==> src/rtl/mac_sequencer.sv <==
// Dot-product job controller: streams operand pairs into the pipelined
// multiplier, tracks its latency with a tag pipe and accumulates the products.
module mac_sequencer #(
  parameter int unsigned DATA_WIDTH  = 16,
  parameter int unsigned MUL_WIDTH   = 32,
  parameter int unsigned ACC_WIDTH   = 40,
  parameter int unsigned LEN_WIDTH   = 8,
  parameter int unsigned MUL_LATENCY = 1
) (
  input  logic                  clk,
  input  logic                  rst,
  input  logic                  start,
  input  logic [LEN_WIDTH-1:0]  len,
  input  logic                  in_valid,
  input  logic [DATA_WIDTH-1:0] a_in,
  input  logic [DATA_WIDTH-1:0] b_in,
  output logic                  in_ready,
  output logic [DATA_WIDTH-1:0] mul_a,
  output logic [DATA_WIDTH-1:0] mul_b,
  input  logic [MUL_WIDTH-1:0]  mul_p,
  output logic                  busy,
  output logic [ACC_WIDTH-1:0]  result,
  output logic                  result_valid,
  output logic                  overflow
);

  typedef enum logic [1:0] {IDLE, RUN, DRAIN, DONE} state_e;

  state_e                  state_q, state_d;
  logic [LEN_WIDTH-1:0]    len_q, issued_q, issued_inc;
  logic [MUL_LATENCY:0]    tag_q;
  logic [ACC_WIDTH-1:0]    acc_q, result_q;
  logic                    ovf_q;
  logic [DATA_WIDTH-1:0]   mul_a_q, mul_b_q;
  logic [ACC_WIDTH:0]      sum;
  logic                    xfer, last_xfer, tag_out, final_acc, accept;

  assign accept     = (state_q == IDLE) && start;
  assign xfer       = (state_q == RUN) && in_valid;
  assign issued_inc = issued_q + LEN_WIDTH'(1);
  assign last_xfer  = xfer && (issued_inc == len_q);
  // Tag pipe is one stage longer than the multiplier: the operand register
  // itself adds one edge before the multiplier sees the pair.
  assign tag_out    = tag_q[MUL_LATENCY];
  assign final_acc  = (state_q == DRAIN) && tag_out && (tag_q[MUL_LATENCY-1:0] == '0);
  assign sum        = {1'b0, acc_q} + (ACC_WIDTH+1)'(mul_p);

  always_ff @(posedge clk or posedge rst) begin
    if (rst) state_q <= IDLE;
    else     state_q <= state_d;
  end

  always_comb begin
    state_d = state_q;
    case (state_q)
      IDLE:    if (start) state_d = (len == '0) ? DONE : RUN;
      RUN:     if (last_xfer) state_d = DRAIN;
      DRAIN:   if (final_acc) state_d = DONE;
      DONE:    state_d = IDLE;
      default: state_d = IDLE;
    endcase
  end

  always_comb begin
    in_ready     = 1'b0;
    busy         = 1'b1;
    result_valid = 1'b0;
    case (state_q)
      IDLE:    busy = 1'b0;
      RUN:     in_ready = 1'b1;
      DONE:    result_valid = 1'b1;
      default: ;
    endcase
  end

  always_ff @(posedge clk or posedge rst) begin
    if (rst) begin
      len_q    <= '0;
      issued_q <= '0;
      tag_q    <= '0;
      acc_q    <= '0;
      result_q <= '0;
      ovf_q    <= 1'b0;
      mul_a_q  <= '0;
      mul_b_q  <= '0;
    end else begin
      tag_q <= {tag_q[MUL_LATENCY-1:0], xfer};
      if (xfer) begin
        mul_a_q  <= a_in;
        mul_b_q  <= b_in;
        issued_q <= issued_inc;
      end
      if (accept) begin
        len_q    <= len;
        issued_q <= '0;
        acc_q    <= '0;
        ovf_q    <= 1'b0;
        if (len == '0) result_q <= '0;
      end else if (tag_out) begin
        acc_q <= sum[ACC_WIDTH-1:0];
        if (sum[ACC_WIDTH]) ovf_q <= 1'b1;
        if (final_acc) result_q <= sum[ACC_WIDTH-1:0];
      end
    end
  end

  assign mul_a    = mul_a_q;
  assign mul_b    = mul_b_q;
  assign result   = result_q;
  assign overflow = ovf_q;

endmodule

==> config.mk <==
export PLATFORM = ihp-sg13g2
export DESIGN_NAME = mac_sequencer
export DESIGN_NICKNAME = d
export VERILOG_FILES = /design/src/rtl/mac_sequencer.sv
export SDC_FILE = /design/constraint.sdc
export NUM_CORES = 1
export LEC_CHECK = 0
export ABC_CLOCK_PERIOD_IN_PS = 2900
export BUFFER_PORTS_ARGS = -buffer_cell sg13g2_buf_2
export CAP_MARGIN = 20
export CORE_ASPECT_RATIO = 0.5
export CORE_UTILIZATION = 45
export DETAILED_ROUTE_END_ITERATION = 10
export HOLD_SLACK_MARGIN = 0.1
export PLACE_DENSITY = 0.67
export SLEW_MARGIN = 20
export SYNTH_ARGS = -nofsm -noshare
export SYNTH_HDL_FRONTEND = slang
export SYNTH_SLANG_ARGS = --single-unit
==> constraint.sdc <==
create_clock -name clk -period 2.9 [get_ports clk]
set_input_delay 0.145 -clock clk [delete_from_list [all_inputs] [get_ports clk]]
set_output_delay 0.145 -clock clk [all_outputs]
set_load 0.005 [all_outputs]
==> results of run 1 <==
==> cells in the mapped netlist (all sizes together) <==
cell,count,share of area [%]
nand4,20,1.5
dfrbpq,133,44
a221oi,10,0.98
nand2,95,4.6
and4,2,0.20
xor2,37,3.6
and3,7,0.60
a22oi,16,1.2
and2,34,2.1
nand2b,11,0.67
or3,7,0.60
inv,34,1.3
nand3b,10,0.85
nor2,98,4.8
nor2b,6,0.37
or2,9,0.55
a21oi,44,2.8
xnor2,61,6.0
mux2,53,6.5
o21ai,87,5.3
nor4,12,1.1
buf,79,4.5
nor3,27,1.8
or4,3,0.29
nand3,39,2.4
a21o,21,1.8
==> cell families after synthesis <==
kind of cell | Yosys count | share of synthesized area, %
xor gates and xnor gates | 98 | 9.56
and+or+nand+nor | 380 | 22.4
muxes | 53 | 6.46
AOI/OAI and AO/OA | 178 | 12.1
DFF | 133 | 43.8
buffers and inverters | 113 | 5.78
==> metrics by stage <==
stage / util (%) / setup slack (ns) / instance area, µm²
after floorplan: - / 0.275 / 14900
after global placement: 50.1 / 0.486 / 16100
after detailed placement: 50.1 / 0.388 / 16100
after CTS: 57.2 / 0.374 / 18300
after global routing: 57.2 / 0.124 / 18300
final: 57.2 / 0.373 / 18300
==> area by class of cell <==
cell class                      count  area [µm²]  share of cell area [%]
Multi-Input combinational cell    709        7510                    40.9
Clock inverter                      5        27.2                   0.148
Sequential cell                   133        6520                    35.5
Clock buffer                       49        1500                    8.20
Timing Repair Buffer              262        2590                    14.1
Inverter                           34         187                    1.02
==> how the worst max path moves through the flow <==
stage                 endpoint  slack, ns  cells after the start
floorplan             acc_q[0]       0.27                      1
detailed placement  result[32]       0.39                     12
CTS                 result[32]       0.37                     12
finish              result[32]       0.37                     12
global placement    result[33]       0.49                     12
global route        result[32]       0.12                     12
==> sequential cells by signal, summed over array words and instances (netlist names) <==
signal,flops
acc_q,40
result,40
mul_a,16
mul_b,16
issued_q,8
len_q,8
state_q,2
tag_q,2
overflow,1
==> what timing repair did <==
action / in CTS / in global routing
gates resized for setup: 0 / 0
endpoints found under the hold margin: 49 / 0
hold buffers: 46 / 0
setup buffers: 0 / 0
==> metal layers <==
metal	routed length (µm)	vias up	GRT usage, %
Metal3	12400	120	12.6
Metal4	608	4	0.0554
Metal5	12	-	0
Metal1	-	3826	-
Metal2	18300	3333	23.4
==> report_power, final <==
part / internal, mW / switching, mW
sequential: 3.19 / 0.341
clock: 1.64 / 0.695
combinational: 1.12 / 1.30
==> critical path: stages (launching register included) <==
cell      delay (ns)
dfrbpq_1        0.25
xnor2_1         0.24
nor4_2          0.12
a221oi_1        0.17
a221oi_1        0.19
a21oi_2         0.15
nand3_1         0.10
a21o_2          0.17
a21o_2          0.19
a221oi_1        0.43
buf_1           0.19
o21ai_1         0.08
o21ai_1         0.10
==> reports/metrics.yaml, run 1 <==
synth:
  ys_seq_area_share_pct: 43.8
  synth_nets: 1031
  yosysUniqueCellTypes: 35
  syn_avg_cell_area_um2: 15.6
  syn_inst: 955
  yosysWarnings: 1
  ys_ff_latch: 133
  synth_area_mm2: 0.0149
clocking:
  htree_levels: 5
  insertion_delay_ns: 0.37
  clkTransAtPathRegs_ns: 0.02
  clkSinkCount: 133
  cts_buffers: 49
  cts_tree: "built"
  cts-root-buf: "buf_8"
  cts_max_path_buffers: 3
placement:
  portBuffers: 151
  place_inst: 1092
  place_congestion: 0.471
  hpwl_um: 23900
min_path:
  hold_start: "mul_p[11]"
  whs_path_depth: 5
  worstHoldPathType: "in2reg"
  holdPathEnd: "acc_q[11]"
global_routing:
  antenna_found_initial: 0
  grt_remaining_overflow: 0
  grt_usage_pct: 8.71
  grt_pass1_wl_um: 49600
  grt_start_max_net_pins: 17
  grt_pass1_vias: 7500
layout:
  n_fill_cell: 1726
  finalNetCount: 1265
  layout-drive-gt1-share_pct: 17.9
  num_antenna_cells: 0
  layout_common_cells: "buf_2, dfrbpq_1, nor2_1, nand2_1, o21ai_1"
  layout_commonest_cell: "buf_2"
  area_delta_synth_final_pct: 23.2
  stdcell_count: 1192
timing:
  max_slew_margin_pct: 80.6
  rsz0062_at_grt: "false"
  hold_violations: 0
  period_needed_ns: 2.53
  clock_skew_ns: 0.00785
  final-setup-viol-count: 0
  timing.hold.ws_ns: 0.123
  max_freq_mhz: 396
  fin_tns_setup_ns: 0
  drv_slew: 0
  fin_crit_sh_pct: 87.1
  drv_fanout: 1
  worstMarginPinSlew_ns: 0.487
route:
  drt-total-wl_um: 31300
  wl_per_cell_um: 26.3
  drc_errors: 0
  vias: 7283
  drt-initial-drc-count: 449
  firstDrtPassIters: 4
  ant_nets: 0
  vias_per_cell: 6.11
floorplanning:
  die_x_um: 292
  boundaryPins: 152
  initial_core_util_pct: 46.5
  fp.dieH_um: 164
  dieArea_mm2: 0.0478
  row_count: 33
  tap_cells: 0
  core_area_mm2: 0.0320
setup_path:
  r2r_end: "result[32]"
  r2r-start: "acc_q[12]"
  ff2ff_path_depth: 12
  worstPathRequired_ns: 3.13
  endpoint_kind: "flop"
  crit_path_start: "acc_q[12]"
  path_class: "reg2reg"
  cp-start-kind: "flop"
  cp_max_fo: 6
  worstPathArrival_ns: 2.76
  r2r_setup_slack_ns: 0.37
power:
  pwr_density_cell_mw_per_mm2: 452
  p_total_mw: 8.29
  ir_worst_vdd_v: 0.0194
  p_leak_nw: 988
flow_run:
  drv_cap: 0
outcome:
  status: "finished with violations"
  failed_checks: "fanout limit"
Power figures use the tool's default switching activity.
==> run 2, diff against run 1 <==
CORE_ASPECT_RATIO = 1.75   (was 0.5)
PLACE_DENSITY = 0.75   (was 0.67)
==> run 2 against run 1 <==
Compared with the run above:
- the run still ends with fanout limit unresolved
- routed wire length grew 5.7%
- setup slack lost 0.041 ns
- register-to-register slack lost 0.04 ns
- first-iteration DRC count shrank 22%
- non-clock buffer count shrank 1
- critical path depth is the same
- count of clock-buffer cells in the layout is the same
- combinational power grew 2%
- largest cell class unchanged
- largest power group unchanged
==> reports/metrics.yaml, run 2 (synthesized netlist as in run 1, its figures left out) <==
power:
  ir_worst_vdd_v: 0.0133
  cellInternalPower_mw: 5.96
  clkPwrFrac_pct: 28.0
  seq_power_share_pct: 42.4
  pwr_density_cell_mw_per_mm2: 456
  combPwrFrac_pct: 29.6
  p_leak_nw: 1030
  p_sw_mw: 2.39
  sw_frac_of_total_pct: 28.7
setup_path:
  path_common_cell: "a221oi_1"
  cp-start-kind: "flop"
  worst-path-buf-inv: 1
  cp_max_fo: 6
  worstPathArrival_ns: 2.81
  path_class: "reg2reg"
  crit_path_top_delay_cell: "a221oi_1"
  endpoint_kind: "flop"
  ff2ff_path_depth: 12
  worstPathRequired_ns: 3.14
  cpLargestDelayFamily: "compound AO/OA/AOI/OAI gates"
  crit_chain: "xnor2_1 -> nor4_2 -> a221oi_1 -> a221oi_1 -> a21oi_2 -> nand3_1 -> a21o_2 -> a21o_2 -> a221oi_1 -> buf_1 -> or4_1 -> nand3_1"
  max_stage_delay_ns: 0.48
  crit_cells: 12
timing:
  rsz0062_at_grt: "false"
  fin_tns_setup_ns: 0
  drv_fanout: 1
  period_needed_ns: 2.57
  fin_crit_sh_pct: 88.5
  worstMarginPinSlew_ns: 0.598
  max_slew_margin_pct: 76.2
  final-setup-viol-count: 0
  clock_skew_ns: 0.00871
  hold_violations: 0
  drv_slew: 0
  max_freq_mhz: 389
outcome:
  status: "finished with violations"
  failed_checks: "fanout limit"
route:
  drc_errors: 0
  ant_nets: 0
  vias: 7551
  vias_per_cell: 6.34
  wl_per_cell_um: 27.8
  firstDrtPassIters: 4
  drt-total-wl_um: 33100
  drt-initial-drc-count: 352
clocking:
  cts_max_path_buffers: 3
  htree_levels: 5
  clkTransAtPathRegs_ns: 0.02
  cts_buffers: 49
  cts-resized-gates: 0
  cts_tree: "built"
  insertion_delay_ns: 0.37
  clkSinkCount: 133
  cts-root-buf: "buf_8"
layout:
  finalNetCount: 1264
  multiInputGateArea_mm2: 0.00751
  num_antenna_cells: 0
  area_delta_synth_final_pct: 23.1
  n_fill_cell: 1739
  seq_area_mm2: 0.00652
  layout_commonest_cell: "buf_2"
  final_core_util_pct: 56.2
  layout_common_cells: "buf_2, dfrbpq_1, nor2_1, nand2_1, o21ai_1"
  layout-drive-gt1-share_pct: 18.0
floorplanning:
  die_x_um: 172
  tap_cells: 0
  initial_core_util_pct: 45.7
  fp.dieH_um: 276
  dieArea_mm2: 0.0475
  core_area_mm2: 0.0326
  row_count: 63
  boundaryPins: 152
placement:
  place_congestion: 0.494
  portBuffers: 151
  hpwl_um: 24700
global_routing:
  grt_remaining_overflow: 0
  grt_start_max_net_pins: 17
  antenna_found_initial: 0
  grt_usage_pct: 9.34
  grt_pass1_wl_um: 51100
  grt_pass1_vias: 7322
flow_run:
  drv_cap: 0
min_path:
  whs_path_depth: 5
  worstHoldPathType: "in2reg"
[run 2: worst reg2reg max path, stage by stage (launching register included)]
cell and delay, ns:
dfrbpq_1 0.24, xnor2_1 0.25, nor4_2 0.12, a221oi_1 0.20
a221oi_1 0.17, a21oi_2 0.15, nand3_1 0.10, a21o_2 0.17
a21o_2 0.20, a221oi_1 0.48, buf_1 0.20, or4_1 0.10
nand3_1 0.07
[run 2: power by group through the flow]
stage	Sequential [mW]	Combinational, mW	Clock, mW
global route	3.60	2.72	2.46
CTS	3.54	2.46	2.36
floorplan	3.37	2.00	0
finish	3.54	2.47	2.34
global placement	3.53	2.35	0
detailed placement	3.55	2.40	0
[run 2: final cells by class]
| class | instances | area share [%] |
|---|---|---|
| Clock buffer | 49 | 8.21 |
| Clock inverter | 5 | 0.149 |
| Inverter | 34 | 1.02 |
| Multi-Input combinational cell | 709 | 41.0 |
| Sequential cell | 133 | 35.6 |
| Timing Repair Buffer | 261 | 14.1 |
[run 2: metal layers]
layer	global-route usage, %	routed length (µm)	up-vias
Metal3	12.4	12900	216
Metal1	-	-	3824
Metal2	25.9	18800	3511
Metal5	0	0	-
Metal4	0.183	1380	0
[run 2: through the flow]
step / cell area, µm² / setup slack (ns) / cells / hold slack [ns] / total power, mW
finish: 18300 / 0.332 / 1191 / 0.128 / 8.35
global route: 18300 / 0.129 / 1191 / 0.109 / 8.78
CTS: 18300 / 0.355 / 1191 / 0.106 / 8.35
detailed placement: 16100 / 0.372 / 1092 / 0.214 / 5.95
global placement: 16100 / 0.455 / 1092 / 0.212 / 5.88
floorplan: 14900 / 0.275 / 955 / 0.202 / 5.37
[run 2: path summary, 6_finish.rpt]
kind | from | to | slack, ns
setup / recovery | acc_q[12] | result[33] | 0.33
hold / removal | mul_p[11] | acc_q[11] | 0.13
setup reg to reg | acc_q[12] | result[33] | 0.33
hold reg to reg | tag_q[0] | tag_q[1] | 0.22
max in group asynchronous | rst | result[27] | 2.02
min in group asynchronous | rst | acc_q[11] | 0.23
[run 2: what timing repair did]
action,in CTS,in global routing
hold buffers,45,0
setup endpoints to repair,0,0
setup buffers,0,0
hold endpoints to repair,50,0
==> run 3, diff against run 2 <==
ABC_CLOCK_PERIOD_IN_PS = 3100   (was 2900)
clock period = 3.1 ns   (was 2.9 ns; I/O delays follow)
==> run 3 against run 2 <==
Compared with the run above:
- the flow still finishes with violations (fanout limit)
- core utilization shrank 0.095 points
- first-iteration DRC count grew 20%
- setup slack gained 0.17 ns
- count of clock-buffer cells in the layout is the same
- final cell count shrank 0.34%
- critical path depth grew 2
- clock skew grew 0.0021 ns
- clock power shrank 6%
- flip-flop and latch count is the same
- critical path type is now in2reg
- critical endpoint is now result[38]
==> reports/metrics.yaml, run 3 (synthesized netlist as in run 1, its figures left out) <==
outcome:
  status: "finished with violations"
  failed_checks: "fanout limit"
timing:
  max_slew_margin_pct: 74.3
  fin_tns_setup_ns: 0
  drv_slew: 0
  final-setup-viol-count: 0
  fin_crit_sh_pct: 83.7
  max_freq_mhz: 385
  setup_slack_ns: 0.504
  clock_skew_ns: 0.0108
  period_needed_ns: 2.60
  drv_fanout: 1
  rsz0062_at_grt: "false"
  worstMarginPinSlew_ns: 0.644
  hold_violations: 0
placement:
  place_congestion: 0.496
  portBuffers: 151
  hpwl_um: 24700
  dp_worst_setup_slack_ns: 0.554
setup_path:
  worstPathRequired_ns: 3.34
  path_class: "in2reg"
  cp-start-kind: "input pin"
  worstPathArrival_ns: 2.84
  cp_max_fo: 8
  ff2ff_path_depth: 12
  endpoint_kind: "flop"
route:
  drt-initial-drc-count: 422
  firstDrtPassIters: 5
  drt-total-wl_um: 32900
  ant_nets: 0
  vias_per_cell: 6.36
  vias: 7549
  drc_errors: 0
  wl_per_cell_um: 27.7
floorplanning:
  fp.dieH_um: 276
  tap_cells: 0
  boundaryPins: 152
  row_count: 63
  die_x_um: 172
  initial_core_util_pct: 45.7
  dieArea_mm2: 0.0475
  core_area_mm2: 0.0326
global_routing:
  grt_pass1_wl_um: 50800
  grt_use_metal4_pct: 0.284
  grt.busiest_layer: "Metal2"
  grt_start_max_net_pins: 17
  antenna_found_initial: 0
  use_metal3_pct: 12.5
  grtUsagemetal2_pct: 25.4
  grt_usage_pct: 9.26
  grt_pass1_vias: 7274
  grt_remaining_overflow: 0
clocking:
  cts_tree: "built"
  htree_levels: 5
  insertion_delay_ns: 0.37
  cts-resized-gates: 0
  cts_hold_buf: 45
  clkSinkCount: 133
  cts-root-buf: "buf_8"
  cts_buffers: 49
  clkTransAtPathRegs_ns: 0.02
  cts_max_path_buffers: 3
  cts_setup_buffers: 0
layout:
  area_delta_synth_final_pct: 22.9
  num_antenna_cells: 0
  n_fill_cell: 1758
  layout_commonest_cell: "buf_2"
  seq_area_mm2: 0.00652
  layout_common_cells: "buf_2, dfrbpq_1, nor2_1, nand2_1, o21ai_1"
  final_core_util_pct: 56.1
  finalNetCount: 1260
  multiInputGateArea_mm2: 0.00751
  layout-drive-gt1-share_pct: 17.9
power:
  ir_worst_vdd_v: 0.00849
  pwr_density_cell_mw_per_mm2: 426
  p_leak_nw: 1030
min_path:
  worstHoldPathType: "in2reg"
  whs_path_depth: 4
flow_run:
  drv_cap: 0
run 3: power breakdown:
| group | internal (mW) | switching, mW |
|---|---|---|
| Clock | 1.53 | 0.652 |
| Sequential | 2.99 | 0.333 |
| Combinational | 1.05 | 1.24 |
| Total | 5.57 | 2.23 |
run 3: metrics by stage:
stage               hold WS (ns)  area (µm²)  total power [mW]  cells
floorplan                  0.202       14900              5.03    955
global placement           0.214       16000              5.49   1088
detailed placement         0.216       16000              5.55   1088
CTS                        0.110       18300              7.80   1187
global route               0.119       18300              8.20   1187
finish                     0.129       18300              7.79   1187
run 3: path summary, 6_finish.rpt:
check,startpoint,endpoint,slack [ns]
setup / recovery,mul_p[0],result[38],0.50
hold / removal,mul_p[26],acc_q[26],0.13
setup reg to reg,acc_q[12],result[38],0.52
hold reg to reg,tag_q[0],tag_q[1],0.22
max in group asynchronous,rst,result[29],1.77
min in group asynchronous,rst,result[15],0.47
run 3: worst max-delay path: stages:
cell           delay (ns)
dlygate4sd3_1        0.36
buf_2                0.10
a22oi_1              0.17
or3_1                0.18
a221oi_1             0.16
o21ai_1              0.21
a21oi_1              0.13
a21o_1               0.15
a21o_2               0.16
a21o_2               0.19
a221oi_1             0.55
buf_1                0.20
o21ai_1              0.08
nand3_1              0.06
run 3: per-layer routing:
metal | routed length [µm] | part of all wire (%)
Metal3 | 12700 | 39
Metal4 | 1560 | 4.7
Metal5 | 0 | 0
Metal2 | 18600 | 57
run 3: area by class of cell:
class	instances	area share (%)
repair buffers	257	13.9
clock inverters	5	0.149
multi-input cells	709	41.0
flip-flops and latches	133	35.6
clock buffers	49	8.23
inverters	34	1.02
